==> src/rtl/noc_pkg.sv <==
// Shared NoC definitions: flit layout, flit type and arbiter state encoding.
package noc_pkg;

  localparam int unsigned FLIT_W   = 14;
  localparam int unsigned DST_MSB  = 12;
  localparam int unsigned DST_LSB  = 11;
  localparam int unsigned TYPE_MSB = 10;
  localparam int unsigned TYPE_LSB = 9;
  localparam int unsigned PAY_MSB  = 8;
  localparam int unsigned PAY_LSB  = 1;
  localparam int unsigned EOP_BIT  = 0;

  typedef logic [FLIT_W-1:0] flit_t;

  typedef enum logic {
    IDLE = 1'b0,
    LOCK = 1'b1
  } arb_state_e;

endpackage

==> src/rtl/noc_rr_picker.sv <==
// Round-robin first-one search: the first set request at or above ptr, wrapping modulo N.
module noc_rr_picker #(
  parameter  int unsigned N     = 4,
  localparam int unsigned IDX_W = (N > 1) ? $clog2(N) : 1
) (
  input  logic [N-1:0]     req,
  input  logic [IDX_W-1:0] ptr,
  output logic [IDX_W-1:0] grant,
  output logic             found
);

  int unsigned idx;

  // Scan requests starting from ptr; the first hit wins.
  always_comb begin
    grant = '0;
    found = 1'b0;
    idx   = 0;
    for (int unsigned i = 0; i < N; i++) begin
      idx = (32'(ptr) + i) % N;
      if (!found && req[idx]) begin
        found = 1'b1;
        grant = idx[IDX_W-1:0];
      end
    end
  end

endmodule

==> src/rtl/noc_output_arbiter.sv <==
// Output-port arbiter for the 2x2 mesh router: round-robin, packet-granular
// (wormhole) grant, with a 1-entry registered output buffer.
// Optional stall watchdog enabled by defining NOC_ARB_WATCHDOG_EN.
module noc_output_arbiter
  import noc_pkg::*;
#(
  parameter  int unsigned N_IN      = 4,
  parameter  int unsigned FLIT_W    = noc_pkg::FLIT_W,
  parameter  int unsigned CNT_W     = 16,
  parameter  int unsigned MAX_STALL = 15,
  localparam int unsigned IDX_W     = (N_IN > 1) ? $clog2(N_IN) : 1
) (
  input  logic                        clk,
  input  logic                        rst_n,
  input  logic [N_IN-1:0]             in_valid,
  input  logic [N_IN-1:0][FLIT_W-1:0] in_flit,
  output logic [N_IN-1:0]             in_ready,
  output logic                        out_valid,
  output logic [FLIT_W-1:0]           out_flit,
  input  logic                        out_ready,
  output logic [IDX_W-1:0]            grant_id,
  output logic                        busy,
  output logic [CNT_W-1:0]            pkt_count,
  output logic                        err_timeout
);

  arb_state_e         state_q, state_d;
  logic [IDX_W-1:0]   rr_ptr_q, rr_ptr_d;
  logic [IDX_W-1:0]   grant_q, grant_d;
  logic               out_valid_q, out_valid_d;
  logic [FLIT_W-1:0]  out_flit_q, out_flit_d;
  logic [CNT_W-1:0]   pkt_count_q, pkt_count_d;
  logic [IDX_W-1:0]   pick_idx;
  logic               pick_found;
  logic               can_load;
  logic               accept;
  logic [IDX_W-1:0]   next_ptr;

`ifdef NOC_ARB_WATCHDOG_EN
  localparam int unsigned STALL_W = $clog2(MAX_STALL + 1);
  logic [STALL_W-1:0] stall_q, stall_d;
  logic               err_q, err_d;
`else
  logic unused_max_stall;
  assign unused_max_stall = (MAX_STALL != 0);
`endif

  noc_rr_picker #(.N(N_IN)) u_picker (
    .req   (in_valid),
    .ptr   (rr_ptr_q),
    .grant (pick_idx),
    .found (pick_found)
  );

  assign can_load = !out_valid_q || out_ready;
  assign next_ptr = (grant_q == IDX_W'(N_IN - 1)) ? '0 : grant_q + IDX_W'(1);

  // Next-state, output-buffer and counter logic.
  always_comb begin
    state_d     = state_q;
    rr_ptr_d    = rr_ptr_q;
    grant_d     = grant_q;
    out_valid_d = out_valid_q && !out_ready;
    out_flit_d  = out_flit_q;
    pkt_count_d = pkt_count_q;
    in_ready    = '0;
    accept      = 1'b0;
`ifdef NOC_ARB_WATCHDOG_EN
    stall_d     = stall_q;
    err_d       = 1'b0;
`endif
    if (out_valid_q && out_ready && out_flit_q[EOP_BIT])
      pkt_count_d = pkt_count_q + CNT_W'(1);
    case (state_q)
      IDLE: begin
`ifdef NOC_ARB_WATCHDOG_EN
        stall_d = '0;
`endif
        if (pick_found) begin
          grant_d = pick_idx;
          state_d = LOCK;
        end
      end
      LOCK: begin
        in_ready[grant_q] = can_load;
        accept = in_valid[grant_q] && can_load;
        if (accept) begin
          out_flit_d  = in_flit[grant_q];
          out_valid_d = 1'b1;
          if (in_flit[grant_q][EOP_BIT]) begin
            state_d  = IDLE;
            rr_ptr_d = next_ptr;
          end
        end
`ifdef NOC_ARB_WATCHDOG_EN
        if (accept) begin
          stall_d = '0;
        end else if (!in_valid[grant_q]) begin
          if (stall_q == STALL_W'(MAX_STALL - 1)) begin
            stall_d  = '0;
            err_d    = 1'b1;
            state_d  = IDLE;
            rr_ptr_d = next_ptr;
          end else begin
            stall_d = stall_q + STALL_W'(1);
          end
        end
`endif
      end
      default: state_d = IDLE;
    endcase
  end

  // State registers with asynchronous active-low clear.
  always_ff @(posedge clk or negedge rst_n) begin
    if (!rst_n) begin
      state_q     <= IDLE;
      rr_ptr_q    <= '0;
      grant_q     <= '0;
      out_valid_q <= 1'b0;
      out_flit_q  <= '0;
      pkt_count_q <= '0;
`ifdef NOC_ARB_WATCHDOG_EN
      stall_q     <= '0;
      err_q       <= 1'b0;
`endif
    end else begin
      state_q     <= state_d;
      rr_ptr_q    <= rr_ptr_d;
      grant_q     <= grant_d;
      out_valid_q <= out_valid_d;
      out_flit_q  <= out_flit_d;
      pkt_count_q <= pkt_count_d;
`ifdef NOC_ARB_WATCHDOG_EN
      stall_q     <= stall_d;
      err_q       <= err_d;
`endif
    end
  end

  assign out_valid = out_valid_q;
  assign out_flit  = out_flit_q;
  assign grant_id  = grant_q;
  assign busy      = (state_q == LOCK);
  assign pkt_count = pkt_count_q;
`ifdef NOC_ARB_WATCHDOG_EN
  assign err_timeout = err_q;
`else
  assign err_timeout = 1'b0;
`endif

endmodule

==> config.mk <==
export PLATFORM = ihp-sg13g2
export DESIGN_NAME = noc_output_arbiter
export DESIGN_NICKNAME = d
export VERILOG_FILES = /design/src/rtl/noc_pkg.sv /design/src/rtl/noc_rr_picker.sv /design/src/rtl/noc_output_arbiter.sv
export SDC_FILE = /design/constraint.sdc
export NUM_CORES = 1
export LEC_CHECK = 0
export BUFFER_PORTS_ARGS = -buffer_cell sg13g2_buf_2
export CAP_MARGIN = 20
export CORE_MARGIN = 25
export CORE_UTILIZATION = 50
export CTS_CLUSTER_DIAMETER = 80
export DETAILED_ROUTE_END_ITERATION = 12
export PLACE_DENSITY = 0.87
export SKIP_CTS_REPAIR_TIMING = 1
export SYNTH_ARGS = -nofsm -noshare
export SYNTH_HDL_FRONTEND = slang
export SYNTH_HIERARCHICAL = 1
export SYNTH_SLANG_ARGS = --single-unit
export TNS_END_PERCENT = 1
==> constraint.sdc <==
create_clock -name clk -period 2.6 [get_ports clk]
set_input_delay 0.26 -clock clk [delete_from_list [all_inputs] [get_ports clk]]
set_output_delay 0.26 -clock clk [all_outputs]
set_load 0.01 [all_outputs]
==> ihp-sg13g2_excerpts/config.mk <==
# From ihp-sg13g2/config.mk (excerpt)
# A value set with ?= is a default, which the design's own settings replace.
export DONT_USE_CELLS += \
sg13g2_lgcp_1 \
sg13g2_sighold \
sg13g2_slgcp_1 \
sg13g2_dfrbp_2
export IO_PLACER_V ?= Metal2
export IO_PLACER_H ?= Metal3
export CORE_MARGIN ?= 17.5
export PLACE_DENSITY ?= 0.65
export MIN_ROUTING_LAYER    ?= Metal2
export MAX_ROUTING_LAYER    ?= Metal5
==> ihp-sg13g2_excerpts/tech.lef <==
# From ihp-sg13g2/lef/sg13g2_tech.lef (excerpt)
LAYER Metal2
  TYPE ROUTING ;
  DIRECTION VERTICAL ;
  PITCH 0.48 ;
  WIDTH 0.20 ;
END Metal2
LAYER Metal3
  TYPE ROUTING ;
  DIRECTION HORIZONTAL ;
  PITCH 0.42 ;
  WIDTH 0.20 ;
END Metal3
LAYER Metal4
  TYPE ROUTING ;
  DIRECTION VERTICAL ;
  PITCH 0.48 ;
  WIDTH 0.20 ;
END Metal4
LAYER Metal5
  TYPE ROUTING ;
  DIRECTION HORIZONTAL ;
  PITCH 0.42 ;
  WIDTH 0.20 ;
END Metal5
# From ihp-sg13g2/lef/sg13g2_stdcell.lef (excerpt)
SITE CoreSite
  CLASS CORE ;
  SIZE 0.48 BY 3.78 ;
END CoreSite
==> ihp-sg13g2_excerpts/setRC.tcl <==
# From ihp-sg13g2/setRC.tcl (excerpt)
# Resistance in kohm and capacitance in pF, per um of wire. Final timing uses extracted values instead.
set_layer_rc -layer Metal2 -resistance 2.53519E-03 -capacitance 1.69121E-04
set_layer_rc -layer Metal3 -resistance 1.54329E-03 -capacitance 1.82832E-04
set_layer_rc -layer Metal4 -resistance 6.31424E-04 -capacitance 1.66454E-04
set_layer_rc -layer Metal5 -resistance 6.84051E-04 -capacitance 8.57431E-05
set_wire_rc -signal -resistance 2.07259E-03 -capacitance 1.73072E-04
set_wire_rc -clock -resistance 2.48603E-03 -capacitance 1.44812E-04
==> ihp-sg13g2_excerpts/cells.lib <==
/* Excerpt of the cell library that the flow read, with its values unchanged. It holds, for a
   selection of cell families, the type with the most total area after synthesis of the first run.
   Some cells of the worst setup path after synthesis of the first run are included. Some of that
   path's arcs have their delay table, with only the index points near the path's slews and loads.
   Other cells, attributes and tables are omitted. */
/* ihp-sg13g2/lib/sg13g2_stdcell_typ_1p20V_25C.lib */
library (sg13g2_stdcell_typ_1p20V_25C) {
  delay_model : table_lookup;
  capacitive_load_unit (1,pf);
  leakage_power_unit : "1pW";
  time_unit : "1ns";
  voltage_unit : "1V";
  nom_temperature : 25;
  nom_voltage : 1.2;
  operating_conditions (sg13g2_stdcell_typ_1p20V_25C) {
    process : 1;
    temperature : 25;
    voltage : 1.2;
  }
  lu_table_template (TIMING_DELAY_7x7ds1) {
    variable_1 : input_net_transition;
    variable_2 : total_output_net_capacitance;
  }
  cell (sg13g2_buf_2) {
    area : 9.072;
    pin (X) {
      direction : "output";
      function : "A";
      timing () {
        related_pin : "A";
        timing_sense : positive_unate;
        timing_type : combinational;
        cell_rise (TIMING_DELAY_7x7ds1) {
          index_1 ("0.0966, 0.174");
          index_2 ("0.0468, 0.078");
          values ( \
            "0.164723, 0.20844", \
            "0.190429, 0.234213" \
          );
        }
      }
    }
    pin (A) {
      direction : "input";
      capacitance : 0.00261926;
    }
  }
  cell (sg13g2_dfrbpq_1) {
    area : 48.9888;
    cell_leakage_power : 510.516;
    pin (Q) {
      direction : "output";
      function : "IQ";
      timing () {
        related_pin : "CLK";
        timing_sense : non_unate;
        timing_type : rising_edge;
        cell_rise (TIMING_DELAY_7x7ds1) {
          index_1 ("0.0186, 0.0966, 0.174");
          index_2 ("0.001, 0.0234, 0.039");
          values ( \
            "0.156312, 0.221556, 0.264872", \
            "0.193883, 0.259702, 0.303134", \
            "0.219552, 0.28525, 0.328671" \
          );
        }
      }
    }
    pin (CLK) {
      direction : "input";
      capacitance : 0.00276968;
    }
    pin (D) {
      direction : "input";
      capacitance : 0.00141962;
    }
    pin (RESET_B) {
      direction : "input";
      capacitance : 0.00508666;
    }
    ff (IQ,IQN) {
      clear : "RESET_B'";
      clocked_on : "CLK";
      next_state : "D";
    }
  }
  cell (sg13g2_mux4_1) {
    area : 38.1024;
    cell_leakage_power : 464.975;
    pin (X) {
      direction : "output";
      function : "(A0*(!S0*!S1))+(A1*(S0*!S1))+(A2*(!S0*S1))+(A3*(S0*S1))";
    }
    pin (A0) {
      direction : "input";
      capacitance : 0.0027824;
    }
    pin (A1) {
      direction : "input";
      capacitance : 0.00275974;
    }
    pin (A2) {
      direction : "input";
      capacitance : 0.00278105;
    }
    pin (A3) {
      direction : "input";
      capacitance : 0.00284281;
    }
    pin (S0) {
      direction : "input";
      capacitance : 0.00824878;
    }
    pin (S1) {
      direction : "input";
      capacitance : 0.00501805;
    }
  }
  cell (sg13g2_nand2_1) {
    area : 7.2576;
    cell_leakage_power : 81.2456;
    pin (Y) {
      direction : "output";
      function : "!(A*B)";
    }
    pin (A) {
      direction : "input";
      capacitance : 0.00288593;
    }
    pin (B) {
      direction : "input";
      capacitance : 0.00297812;
    }
  }
  cell (sg13g2_nand3_1) {
    area : 9.072;
    pin (Y) {
      direction : "output";
      function : "!(A*B*C)";
      timing () {
        related_pin : "A";
        timing_sense : negative_unate;
        timing_type : combinational;
        cell_fall (TIMING_DELAY_7x7ds1) {
          index_1 ("0.0966, 0.174, 0.3294");
          index_2 ("0.001, 0.0234");
          values ( \
            "0.0694206, 0.217081", \
            "0.0856332, 0.252329", \
            "0.108146, 0.311207" \
          );
        }
      }
    }
    pin (A) {
      direction : "input";
      capacitance : 0.00287977;
    }
    pin (B) {
      direction : "input";
      capacitance : 0.00300949;
    }
    pin (C) {
      direction : "input";
      capacitance : 0.00297917;
    }
  }
  cell (sg13g2_nor2_1) {
    area : 7.2576;
    pin (Y) {
      direction : "output";
      function : "!(A+B)";
      timing () {
        related_pin : "B";
        timing_sense : negative_unate;
        timing_type : combinational;
        cell_rise (TIMING_DELAY_7x7ds1) {
          index_1 ("0.0966, 0.174");
          index_2 ("0.001, 0.0234");
          values ( \
            "0.0583183, 0.203188", \
            "0.0706742, 0.236449" \
          );
        }
      }
    }
    pin (A) {
      direction : "input";
      capacitance : 0.00304068;
    }
    pin (B) {
      direction : "input";
      capacitance : 0.00291906;
    }
  }
  cell (sg13g2_xnor2_1) {
    area : 14.5152;
    cell_leakage_power : 194.767;
    pin (Y) {
      direction : "output";
      function : "!(A^B)";
    }
    pin (A) {
      direction : "input";
      capacitance : 0.00562179;
    }
    pin (B) {
      direction : "input";
      capacitance : 0.00508831;
    }
  }
}
After elaboration in Yosys (flattened, before gate mapping)
Index checks and enable logic that the tools add are counted.
{ "op_classes": {"n_addsub": 5, "magnitude_cmp": 6, "eq_ne": 1, "muxes": 30, "n_bitwise": 2, "n_reduce_logical": 17} }
{ "ops": {"columns": ["cell", "count"], "rows": [
  ["$bmux W14 S2", 1],
  ["$add A16 B1 Y16 const B", 1],
  ["$lt A2 B3 Y1 const B", 5],
  ["$mux W1", 15],
  ["$mux W14", 1],
  ["$bmux W1 S2", 5],
  ["$mux W2", 5],
  ["$logic_and A1 B1 Y1", 8],
  ["$logic_not A1 Y1", 5],
  ["$add A2 B1 Y2 const B", 2],
  ["$add A2 B2 Y2 const B", 2],
  ["$and A4 B4 Y4", 1],
  ["$mux W4", 1],
  ["$reduce_and A2 Y1", 2],
  ["$reduce_and A3 Y1", 1],
  ["$demux W1 S2", 1],
  ["$eq A2 B2 Y1 const B", 1],
  ["$ge A2 B1 Y1 const B", 1],
  ["$pmux W1 S2", 1],
  ["$logic_or A1 B1 Y1", 1],
  ["$not A1 Y1", 1]
]} }
{ "totals": {"ff_bits": 36, "in_bits": 63, "out_inout_bits": 39, "word_cells": 67} }

Logic depth before layout (Yosys ltp)
Gate-level depths: netlist of the first run.
{ "logic_depth": {"ltp_word": 14, "ltp_mapped": 6, "ltp_nobuf": 5} }

By module
Netlist of the first run, hierarchy kept.
{ "modules_own_cells": {"columns": ["module", "instances", "cells_per_inst", "area_each_um2", "seq_area_each_um2"], "rows": [
  ["noc_output_arbiter", 1, 137, 3367.5, 1763.6],
  ["noc_rr_picker", 1, 14, 136.1, 0.0]
]} }

Worst setup path before layout of the first run
OpenSTA, ideal clock, no wires.
{ "synth_timing": {"path_kind": "register to output", "start": "reg grant_q[0] (netlist: grant_id[0])", "end": "out in_ready[1]", "arrival_ns": 0.849, "required_time_ns": 2.340, "slack_ns": 1.491, "stages_incl_launch_ff": 5, "path_buffers": 2, "path_cell_list": "dfrbpq_1 -> buf_2 -> buf_1 -> nand3_1 -> nor2_1"} }
{ "synth_via": {"elab_chain_len": 6, "elab_cells_between_ends": 7, "cone_classes": "order compare: 2; mux: 3; bitwise: 1; reduce/logical: 1"} }
{ "synth_lines": {"columns": ["item", "line", "source"], "rows": [
  ["start, declared", "noc_output_arbiter.sv:29", "logic [IDX_W-1:0] grant_q, grant_d;"],
  ["start signal, assigned", "noc_output_arbiter.sv:130", "grant_q <= grant_d;"],
  ["$lt A2 B3 Y1 (not written as such) / $ge A2 B1 Y1 (equally long branches)", "noc_output_arbiter.sv:85", "in_ready[grant_q] = can_load;"],
  ["$logic_and A1 B1 Y1 (not written as such)", "noc_output_arbiter.sv:85", null],
  ["$mux W1 (not written as such)", "noc_output_arbiter.sv:85", null],
  ["$demux W1 S2 *", "noc_output_arbiter.sv:85", null],
  ["$and A4 B4 Y4 (no line) *", null, null],
  ["$mux W4 *", "noc_output_arbiter.sv:74", "case (state_q)"],
  ["end, declared", "noc_output_arbiter.sv:17", "output logic [N_IN-1:0] in_ready,"]
]} }
Every way passes the cells marked *; elsewhere a longest branch is shown, timed or not.

Worst setup path in the final report of the first run
{ "layout_timing": {"start": "reg grant_q[0] (netlist: grant_id[0])", "end": "reg out_flit_q[1] (netlist: out_flit[1])"} }
{ "layout_via": {"elab_chain_len": 4, "elab_cells_between_ends": 6, "cone_classes": "mux: 4; reduce/logical: 2"} }
{ "layout_lines": {"columns": ["item", "line", "source"], "rows": [
  ["$bmux W1 S2", "noc_output_arbiter.sv:86", "accept = in_valid[grant_q] && can_load;"],
  ["$mux W1 (not written as such)", "noc_output_arbiter.sv:86", null],
  ["$logic_and A1 B1 Y1", "noc_output_arbiter.sv:86", null],
  ["$reduce_and A2 Y1 (no line)", null, null],
  ["end signal, assigned", "noc_output_arbiter.sv:132", "out_flit_q <= out_flit_d;"],
  ["end, declared", "noc_output_arbiter.sv:31", "logic [FLIT_W-1:0] out_flit_q, out_flit_d;"]
]} }
Parallel ways exist; a longest one is shown, timed or not. The select of a mux whose other input is x is not followed.
A chain may end at the register's enable or synchronous reset.

Use of the excerpt's cells after synthesis of the first run
{ "synth_cell_usage": {"columns": ["cell", "count", "area_um2"], "rows": [
  ["dfrbpq_1", 36, 1763.6],
  ["mux4_1", 15, 571.5],
  ["xnor2_1", 12, 174.2],
  ["nand2_1", 9, 65.3],
  ["nor2_1", 7, 50.8],
  ["nand3_1", 4, 36.3],
  ["buf_2", 2, 18.1],
  ["other types (21)", 66, 823.7],
  ["total", 151, 3503.6]
]} }

Cell delays on the worst setup path before layout of the first run
OpenSTA, ideal clock, no wires.
{ "synth_path_start": {"path_kind": "register to output", "launch_clock_arrival_ns": 0.0000} }
{ "synth_path_arcs": {"columns": ["cell", "pins", "edges", "input_transition_ns", "output_load_pF", "arc_delay_ns", "out_arrival_ns"], "rows": [
  ["dfrbpq_1", "CLK -> Q", "rise -> rise", 0.0000, 0.0225, 0.2098, 0.2098],
  ["buf_2", "A -> X", "rise -> rise", 0.0996, 0.0622, 0.1874, 0.3972],
  ["buf_1", "A -> X", "rise -> rise", 0.1356, 0.0424, 0.2133, 0.6104],
  ["nand3_1", "A -> Y", "rise -> fall", 0.1809, 0.0057, 0.1219, 0.7323],
  ["nor2_1", "B -> Y", "fall -> rise", 0.0970, 0.0100, 0.1166, 0.8490]
]} }
{ "synth_capture": {"arrival_ns": 0.8490, "required_time_ns": 2.3400, "slack_ns": 1.4910} }

==> summary.txt, run 1 <==
Place
  • Placed Area: 4410 um2
  • GP Congestion: 0.592
  • HPWL Detailed: 7170 um
  • Port buffer count: 100

Power
  • Leakage: 160 nW
  • Final Power: 2.18 mW
  • P_sw: 552 uW
  • Seq pwr share: 0.506
  • P per Cell Area: 479 nW/um2
  • Power share of the clock group: 0.118
  • Max IR drop VDD: 3670 uV
  • Logic pwr share: 0.376
  • Sw Share: 0.253
  • Cell internal pwr: 1.63 mW

Global routing
  • Total track usage: 0.0659
  • Initial antenna violation count: 0
  • First-pass GRT wire length: 12400 um
  • Vias in the first global route: 1632
  • Largest net degree at the start of global routing: 9
  • GRT Residual Overflow: 0

Route
  • Post-route DRC violation count: 0
  • DRT iter0 DRCs: 92
  • DR vias: 1475
  • Detail Route Antenna Nets: 0
  • WL/cell: 31.5 um
  • Drt via density: 5.48
  • Routed wire length: 8480 um
  • DRT Pass-1 Iters: 4

Timing
  • Max-fanout violation count: 0
  • Rel. slew slack: 0.864
  • Max Clock Freq: 697 MHz
  • Hold slack: 0.244 ns
  • Final Hold Fails: 0
  • Worst slew pin tran: 0.340 ns
  • Final min period: 1.43 ns
  • RSZ-0062 raised after global routing: false
  • Slew Viols, Final: 0
  • Final TNS setup: 0 ns
  • Max Clock Skew: 0.00532 ns
  • Setup violators final: 0
  • Tcrit/Tclk final: 0.552

Yosys
  • Total number of yosys warnings: 4
  • Mapped Nets: 214
  • Primary FF master, synth: dfrbpq_1
  • Gate Count Post-Synth: 151
  • #FFs+latches synth: 36
  • Post-synthesis sequential area ratio: 0.503
  • Mapped Avg Cell Area: 23.2 um2
  • Post-synth design cell area: 3500 um2
  • Yosys cell types: 28

Worst setup path
  • Crit path capture: out_flit[1]$_DFFE_PN0P_
  • Critical path launch point type: flip-flop
  • Worst Setup SP: grant_id[0]$_DFFE_PN0P_
  • Crit-path max FO: 8
  • Reg-to-Reg End: out_flit[1]$_DFFE_PN0P_
  • Crit path required time: 2.70 ns
  • Critical path class: reg2reg
  • FF-to-FF setup slack: 1.17 ns
  • WP data arrival: 1.54 ns
  • Crit path capture type: flip-flop
  • Cells on worst reg2reg path: 5
  • R2R Path Start: grant_id[0]$_DFFE_PN0P_

Cells and area
  • Proportion of layout cells with a drive suffix above 1: 0.420
  • Final instance area: 4570 um2
  • Area delta synth->final: 30.3%
  • Layout net count: 330
  • Diode count: 0

Outcome
  • Status: complete, no violations

Hold path
  • HP Class: in2async

Floorplanning
  • Die X: 134 um
  • I/O pin total: 102
  • FP Rows: 21
  • Initial Utilization: 0.532
  • Die H: 134 um
  • DIE AREA: 17900 um2
  • Tap cell count: 0
  • Core ar.: 6590 um2

Clocking
  • H-tree Lvls: 3
  • CTS max path bufs: 2
  • Worst skew pair latency: 0.22 ns
  • Sink Count: 36
  • TritonCTS Buffers: 9
  • Root Driver: buf_4
  • CTS tree: built
  • Reg clk slew, reported paths: 0.04 ns

Flow run
  • Number of max-cap violations: 0
-- worst max-delay path, stage by stage (launching register included) --
cell and delay, ns:
dfrbpq_1 0.29, mux4_1 0.28, nand3_1 0.08, buf_1 0.20, buf_1 0.26, mux2_1 0.21
-- cell usage after synthesis (all sizes together), types with 4 or more instances --
library cell,number,area share
xnor2,12,0.050
mux4,15,0.16
dfrbpq,36,0.50
a21oi,4,0.010
inv,9,0.014
nor3,4,0.015
nand2,9,0.019
nand4,6,0.019
mux2,16,0.083
nand3,4,0.010
buf,7,0.024
xor2,5,0.021
nor2,7,0.015
-- power groups by stage --
stage / Clock, mW / Combinational [mW] / Sequential [mW]
floorplan: 0 / 0.549 / 1.12
global placement: 0 / 0.812 / 1.11
finish: 0.257 / 0.823 / 1.11
global route: 0.289 / 0.888 / 1.13
CTS: 0.265 / 0.831 / 1.11
detailed placement: 0 / 0.832 / 1.11
-- final cells by class --
type	instances	area, um2
fill	300	2030
clock inverter	4	21.8
tie	1	7.26
multi-input combinational	98	1600
clock buffer	9	131
timing repair buffer	112	994
sequential	36	1760
inverter	9	49.0
-- worst min path at each step --
stage,endpoint,cells after the start
after CTS,busy$_DFF_PN0_,1
after global placement,pkt_count[15]$_DFFE_PN0P_,1
final,busy$_DFF_PN0_,1
after floorplan,pkt_count[15]$_DFFE_PN0P_,1
after detailed placement,pkt_count[15]$_DFFE_PN0P_,1
after global routing,busy$_DFF_PN0_,1
-- metal layers --
layer | global-route usage | vias up | routed length [um]
Metal1 | - | 823 | -
Metal2 | 0.160 | 646 | 4420
Metal3 | 0.109 | 6 | 4020
Metal4 | 0 | 0 | 34
Metal5 | 0 | - | 0
-- placed cells by master (no fill, tap or decap), types with 2 or more instances in the layout --
| cell | n |
|---|---|
| nand4_1 | 6 |
| a21oi_1 | 4 |
| and2_1 | 2 |
| nor2_1 | 7 |
| buf_1 | 12 |
| dfrbpq_1 | 36 |
| xor2_1 | 5 |
| nand2b_1 | 3 |
| buf_4 | 9 |
| nor3_1 | 2 |
| mux4_1 | 15 |
| mux2_1 | 16 |
| nor3_2 | 2 |
| nand2_1 | 9 |
| o21ai_1 | 3 |
| inv_1 | 13 |
| nand3_1 | 4 |
| or4_1 | 2 |
| xnor2_1 | 12 |
| buf_2 | 100 |
-- through the flow --
step	utilization	setup WS, ns	instances
6_report	0.693	1.17	269
5_1_grt	0.693	1.07	269
4_1_cts	0.693	1.16	269
3_5_place_dp	0.669	1.17	256
3_3_place_gp	0.669	1.23	256
2_1_floorplan	-	1.49	151
-- flip-flops by register name (all words and copies together) (netlist names) --
register and count:
pkt_count 16, out_flit 14, grant_id 2, rr_ptr_q 2, busy 1, out_valid 1
-- kinds of logic (layout without fill, tap and decap cells) --
group | Yosys count | after routing | share of synthesized area
simple gates | 41 | 41 | 0.114
flops | 36 | 36 | 0.503
mux | 31 | 31 | 0.246
xor+xnor | 17 | 17 | 0.0704
buf+inv | 16 | 134 | 0.0383
compound gates | 9 | 9 | 0.0259
other cells | 1 | 1 | 0.00207
Power figures use the tool's default switching activity.
==> inputs of run 2 (changes only) <==
CORE_UTILIZATION = 43   (was 50)
PLACE_DENSITY = 0.79   (was 0.87)
clock period = 1.15 ns   (was 2.6 ns; I/O delays follow)
==> summary.txt, run 2 (synthesis gave the netlist of run 1 again) <==
Power
  • P_sw: 1.23 mW
  • Leakage: 227 nW
  • Cell internal pwr: 3.75 mW
  • P per Cell Area: 1070 nW/um2
  • Sw Share: 0.248
  • Seq pwr share: 0.493
  • Max IR drop VDD: 7260 uV
  • Power share of the clock group: 0.115
  • Logic pwr share: 0.393

Global routing
  • Total track usage: 0.0608
  • Global Route Metal3 Usage: 0.102
  • First-pass GRT wire length: 12500 um
  • Vias in the first global route: 1712
  • Metal4 Use GR: 0
  • Initial antenna violation count: 0
  • GRT Residual Overflow: 0
  • Busiest layer in global routing: Metal2
  • Metal2 GRT Util: 0.146
  • Largest net degree at the start of global routing: 9

Route
  • WL/cell: 31.0 um
  • Routed length on Metal2: 4350 um
  • Metal4 WL post-DR: 59 um
  • DR WL Metal3: 4140 um
  • Post-route DRC violation count: 0
  • Detail Route Antenna Nets: 0
  • DRT Pass-1 Iters: 4
  • DRT iter0 DRCs: 82
  • Routed wire length: 8550 um
  • Drt via density: 5.46
  • DR vias: 1508

Floorplanning
  • Die X: 140 um
  • DIE AREA: 19700 um2
  • Core ar.: 7800 um2
  • FP Rows: 23
  • Initial Utilization: 0.449
  • Tap cell count: 0
  • I/O pin total: 102
  • Die H: 140 um

Worst setup path
  • FF-to-FF setup slack: 0.07 ns
  • Critical path class: reg2reg
  • Critical path launch point type: flip-flop
  • WP data arrival: 1.18 ns
  • Worst Setup SP: out_flit[0]$_DFFE_PN0P_
  • Cells on worst reg2reg path: 4
  • R2R Path Start: out_flit[0]$_DFFE_PN0P_
  • Crit-path max FO: 5
  • Crit path required time: 1.25 ns
  • Crit path capture type: flip-flop

Timing
  • Worst slew pin tran: 0.224 ns
  • RSZ-0062 raised after global routing: false
  • Rel. slew slack: 0.911
  • Final min period: 1.08 ns
  • Hold slack: 0.0984 ns
  • Slew Viols, Final: 0
  • Max-fanout violation count: 0
  • Max Clock Skew: 0.00300 ns
  • Final Hold Fails: 0
  • Max Clock Freq: 929 MHz
  • Setup violators final: 0
  • Tcrit/Tclk final: 0.936

Clocking
  • Root Driver: buf_4
  • CTS tree: built
  • Worst skew pair latency: 0.22 ns
  • Sink Count: 36
  • TritonCTS Buffers: 9
  • CTS max path bufs: 2
  • Reg clk slew, reported paths: 0.04 ns
  • H-tree Lvls: 3

Cells and area
  • Proportion of layout cells with a drive suffix above 1: 0.438
  • Cell Count, Final, Fillers Out: 276
  • Layout net count: 337
  • Area delta synth->final: 32.6%
  • Max reg flops: 16
  • Diode count: 0
  • Commonest cells after routing, fill and taps aside: buf_2 (106), dfrbpq_1 (35), mux2_1 (16)
  • Commonest non-fill, non-tap cell in the layout: buf_2

Flow run
  • Number of max-cap violations: 0

Hold path
  • HP Class: in2async

Place
  • Dpl cells: 262
  • GP Congestion: 0.618
  • HPWL Detailed: 7370 um
  • Port buffer count: 100

Outcome
  • Status: complete, no violations
## run 2: routing by layer
metal	vias up	share of wire
Metal1	835	-
Metal3	13	0.48
Metal5	-	0
Metal2	660	0.51
Metal4	0	0.0069
## run 2: cell type report
class	count	area (um2)
Fill cell	412	3160
Tie cell	1	7.26
Clock inverter	4	21.8
Clock buffer	9	131
Timing Repair Buffer	119	1070
Inverter	9	49.0
Multi-Input combinational cell	98	1600
Sequential cell	36	1770
## run 2: power groups by stage
stage / clock [mW] / combinational, mW / sequential (mW)
floorplan: 0 / 1.24 / 2.53
finish: 0.571 / 1.96 / 2.46
global placement: 0 / 1.90 / 2.48
CTS: 0.593 / 1.93 / 2.47
global route: 0.641 / 2.11 / 2.50
detailed placement: 0 / 1.94 / 2.48
## run 2: stage by stage
step | area (um2) | util | setup TNS, ns | setup slack, ns | total power [mW]
finish | 4640 | 0.595 | 0 | 0.0731 | 4.98
global route | 4640 | 0.595 | 0 | 0.00285 | 5.25
CTS | 4620 | 0.591 | -0.207 | -0.136 | 5.00
detailed placement | 4460 | 0.572 | 0 | 0.105 | 4.42
global placement | 4460 | 0.572 | 0 | 0.131 | 4.38
floorplan | 3500 | - | 0 | 0.129 | 3.77
## run 2: worst max-delay path: stages (launching register included)
cell and delay [ns]:
dfrbpq_1 0.21, nand4_1 0.21, or4_1 0.32, nor3_2 0.10, xor2_1 0.12
## run 2: worst paths after layout
path                                        endpoint
max                        pkt_count[10]$_DFFE_PN0P_
min                              out_valid$_DFF_PN0_
max reg2reg                pkt_count[10]$_DFFE_PN0P_
min reg2reg                pkt_count[15]$_DFFE_PN0P_
max in group asynchronous  pkt_count[15]$_DFFE_PN0P_
min in group clk             grant_id[0]$_DFFE_PN0P_
==> inputs of run 3 (changes only) <==
clock period = 0.94 ns   (was 1.15 ns; I/O delays follow)
==> summary.txt, run 3 (synthesis gave the netlist of run 1 again) <==
Worst setup path
  • WP data arrival: 1.11 ns
  • Crit path capture type: flip-flop
  • Critical path class: reg2reg
  • Crit-path max FO: 2
  • FF-to-FF setup slack: -0.06 ns
  • Cells on worst reg2reg path: 7
  • R2R Path Start: out_valid$_DFF_PN0_
  • Critical path launch point type: flip-flop
  • Reg-to-Reg End: pkt_count[6]$_DFFE_PN0P_
  • Crit path required time: 1.04 ns

Global routing
  • Metal4 Use GR: 0
  • Vias in the first global route: 1794
  • First-pass GRT wire length: 12900 um
  • Total track usage: 0.0618
  • Initial antenna violation count: 0
  • Global Route Metal3 Usage: 0.112
  • Busiest layer in global routing: Metal2
  • Largest net degree at the start of global routing: 9
  • Metal2 GRT Util: 0.138
  • GRT Residual Overflow: 0

Route
  • WL/cell: 29.2 um
  • Drt via density: 5.32
  • Routed length on Metal2: 4320 um
  • DR vias: 1627
  • Routed wire length: 8920 um
  • DR WL Metal3: 4520 um
  • DRT iter0 DRCs: 62
  • Detail Route Antenna Nets: 0
  • Post-route DRC violation count: 0
  • DRT Pass-1 Iters: 4
  • Metal4 WL post-DR: 71 um

Cells and area
  • Proportion of layout cells with a drive suffix above 1: 0.428
  • Commonest cells after routing, fill and taps aside: buf_2 (106), buf_1 (36), dfrbpq_1 (33)
  • Area delta synth->final: 41.4%
  • Commonest non-fill, non-tap cell in the layout: buf_2
  • Layout net count: 367
  • Max reg flops: 16
  • Final instance area: 4960 um2
  • Util after Layout: 0.635
  • Diode count: 0

Floorplanning
  • Initial Utilization: 0.449
  • Die X: 140 um
  • Tap cell count: 0
  • Core ar.: 7800 um2
  • Die H: 140 um
  • DIE AREA: 19700 um2
  • FP Rows: 23
  • I/O pin total: 102

Timing
  • Final min period: 1.00 ns
  • Rel. slew slack: 0.914
  • Final TNS setup: -1.01 ns
  • Slew Viols, Final: 0
  • Worst slew pin tran: 0.215 ns
  • Setup violators final: 27
  • Max-fanout violation count: 0
  • Final setup margin: -0.0637 ns
  • Hold slack: 0.109 ns
  • RSZ-0062 raised after global routing: true
  • Final Hold Fails: 0
  • Tcrit/Tclk final: 1.07
  • Max Clock Freq: 996 MHz
  • Max Clock Skew: 0.00387 ns

Power
  • Sw Share: 0.248
  • P_sw: 1.60 mW
  • Logic pwr share: 0.426
  • Max IR drop VDD: 11300 uV
  • Leakage: 216 nW
  • P per Cell Area: 1300 nW/um2
  • Cell internal pwr: 4.84 mW
  • Power share of the clock group: 0.111
  • Seq pwr share: 0.463

Clocking
  • TritonCTS Buffers: 9
  • Sink Count: 36
  • H-tree Lvls: 3
  • Root Driver: buf_4
  • Reg clk slew, reported paths: 0.04 ns
  • Worst skew pair latency: 0.22 ns
  • CTS max path bufs: 2
  • CTS tree: built

Place
  • Port buffer count: 100
  • GP Congestion: 0.609
  • HPWL Detailed: 7760 um
  • Placed Area: 4720 um2

Outcome
  • Violations in the final reports: setup timing
  • Status: finished with violations

Flow run
  • Number of max-cap violations: 0

Hold path
  • HP Class: in2async
==> run 3: cell count changes in the layout (fill, tap and decap cells not counted), moves of 2 or more <==
| cell | before | now |
|---|---|---|
| buf_4 | 9 | 11 |
| dfrbpq_2 | 1 | 3 |
| dfrbpq_1 | 35 | 33 |
| buf_1 | 12 | 36 |
| buf_8 | 1 | 5 |
==> run 3: per-layer routing <==
layer / share of wire / vias to the layer above
Metal1: - / 895
Metal4: 0.0080 / 2
Metal5: 0.00078 / -
Metal2: 0.48 / 707
Metal3: 0.51 / 23
==> run 3: power groups by stage <==
stage / logic (mW) / registers, mW / clock network [mW]
finish: 2.74 / 2.98 / 0.713
global route: 2.95 / 3.03 / 0.787
CTS: 2.64 / 2.97 / 0.731
detailed placement: 2.65 / 2.99 / 0
global placement: 2.59 / 2.98 / 0
floorplan: 1.55 / 3.10 / 0
==> run 3: worst max-delay path by stage <==
stage | startpoint | slack, ns | to
floorplan | pkt_count[2]$_DFFE_PN0P_ | -0.06 | pkt_count[12]$_DFFE_PN0P_
finish | out_valid$_DFF_PN0_ | -0.06 | pkt_count[6]$_DFFE_PN0P_
detailed placement | grant_id[0]$_DFFE_PN0P_ | -0.09 | out_flit[11]$_DFFE_PN0P_
global placement | grant_id[0]$_DFFE_PN0P_ | -0.04 | out_flit[11]$_DFFE_PN0P_
CTS | grant_id[0]$_DFFE_PN0P_ | -0.23 | in_ready[3]
global route | out_valid$_DFF_PN0_ | -0.15 | in_ready[1]
==> run 3: per-stage QoR <==
step / worst slack, ns / total power [mW] / instances
2_1_floorplan: -0.0591 / 4.65 / 151
3_3_place_gp: -0.0442 / 5.57 / 291
3_5_place_dp: -0.0935 / 5.64 / 291
4_1_cts: -0.233 / 6.35 / 304
5_1_grt: -0.150 / 6.76 / 306
6_report: -0.0637 / 6.44 / 306
==> run 3: final cells by class <==
class / instances / area (um2)
clock buffer: 9 / 131
clock inverter: 4 / 21.8
fill: 381 / 2850
inverter: 9 / 50.8
multi-input combinational: 98 / 1610
sequential: 36 / 1770
tie: 1 / 7.26
timing repair buffer: 149 / 1370
==> run 3: critical path, stage by stage, from the launching register on <==
cell and delay (ns):
dfrbpq_1 0.18, nand4_1 0.13, buf_1 0.11, buf_1 0.07, nor2_1 0.10, buf_2 0.12, nand2_1 0.07, xnor2_1 0.11
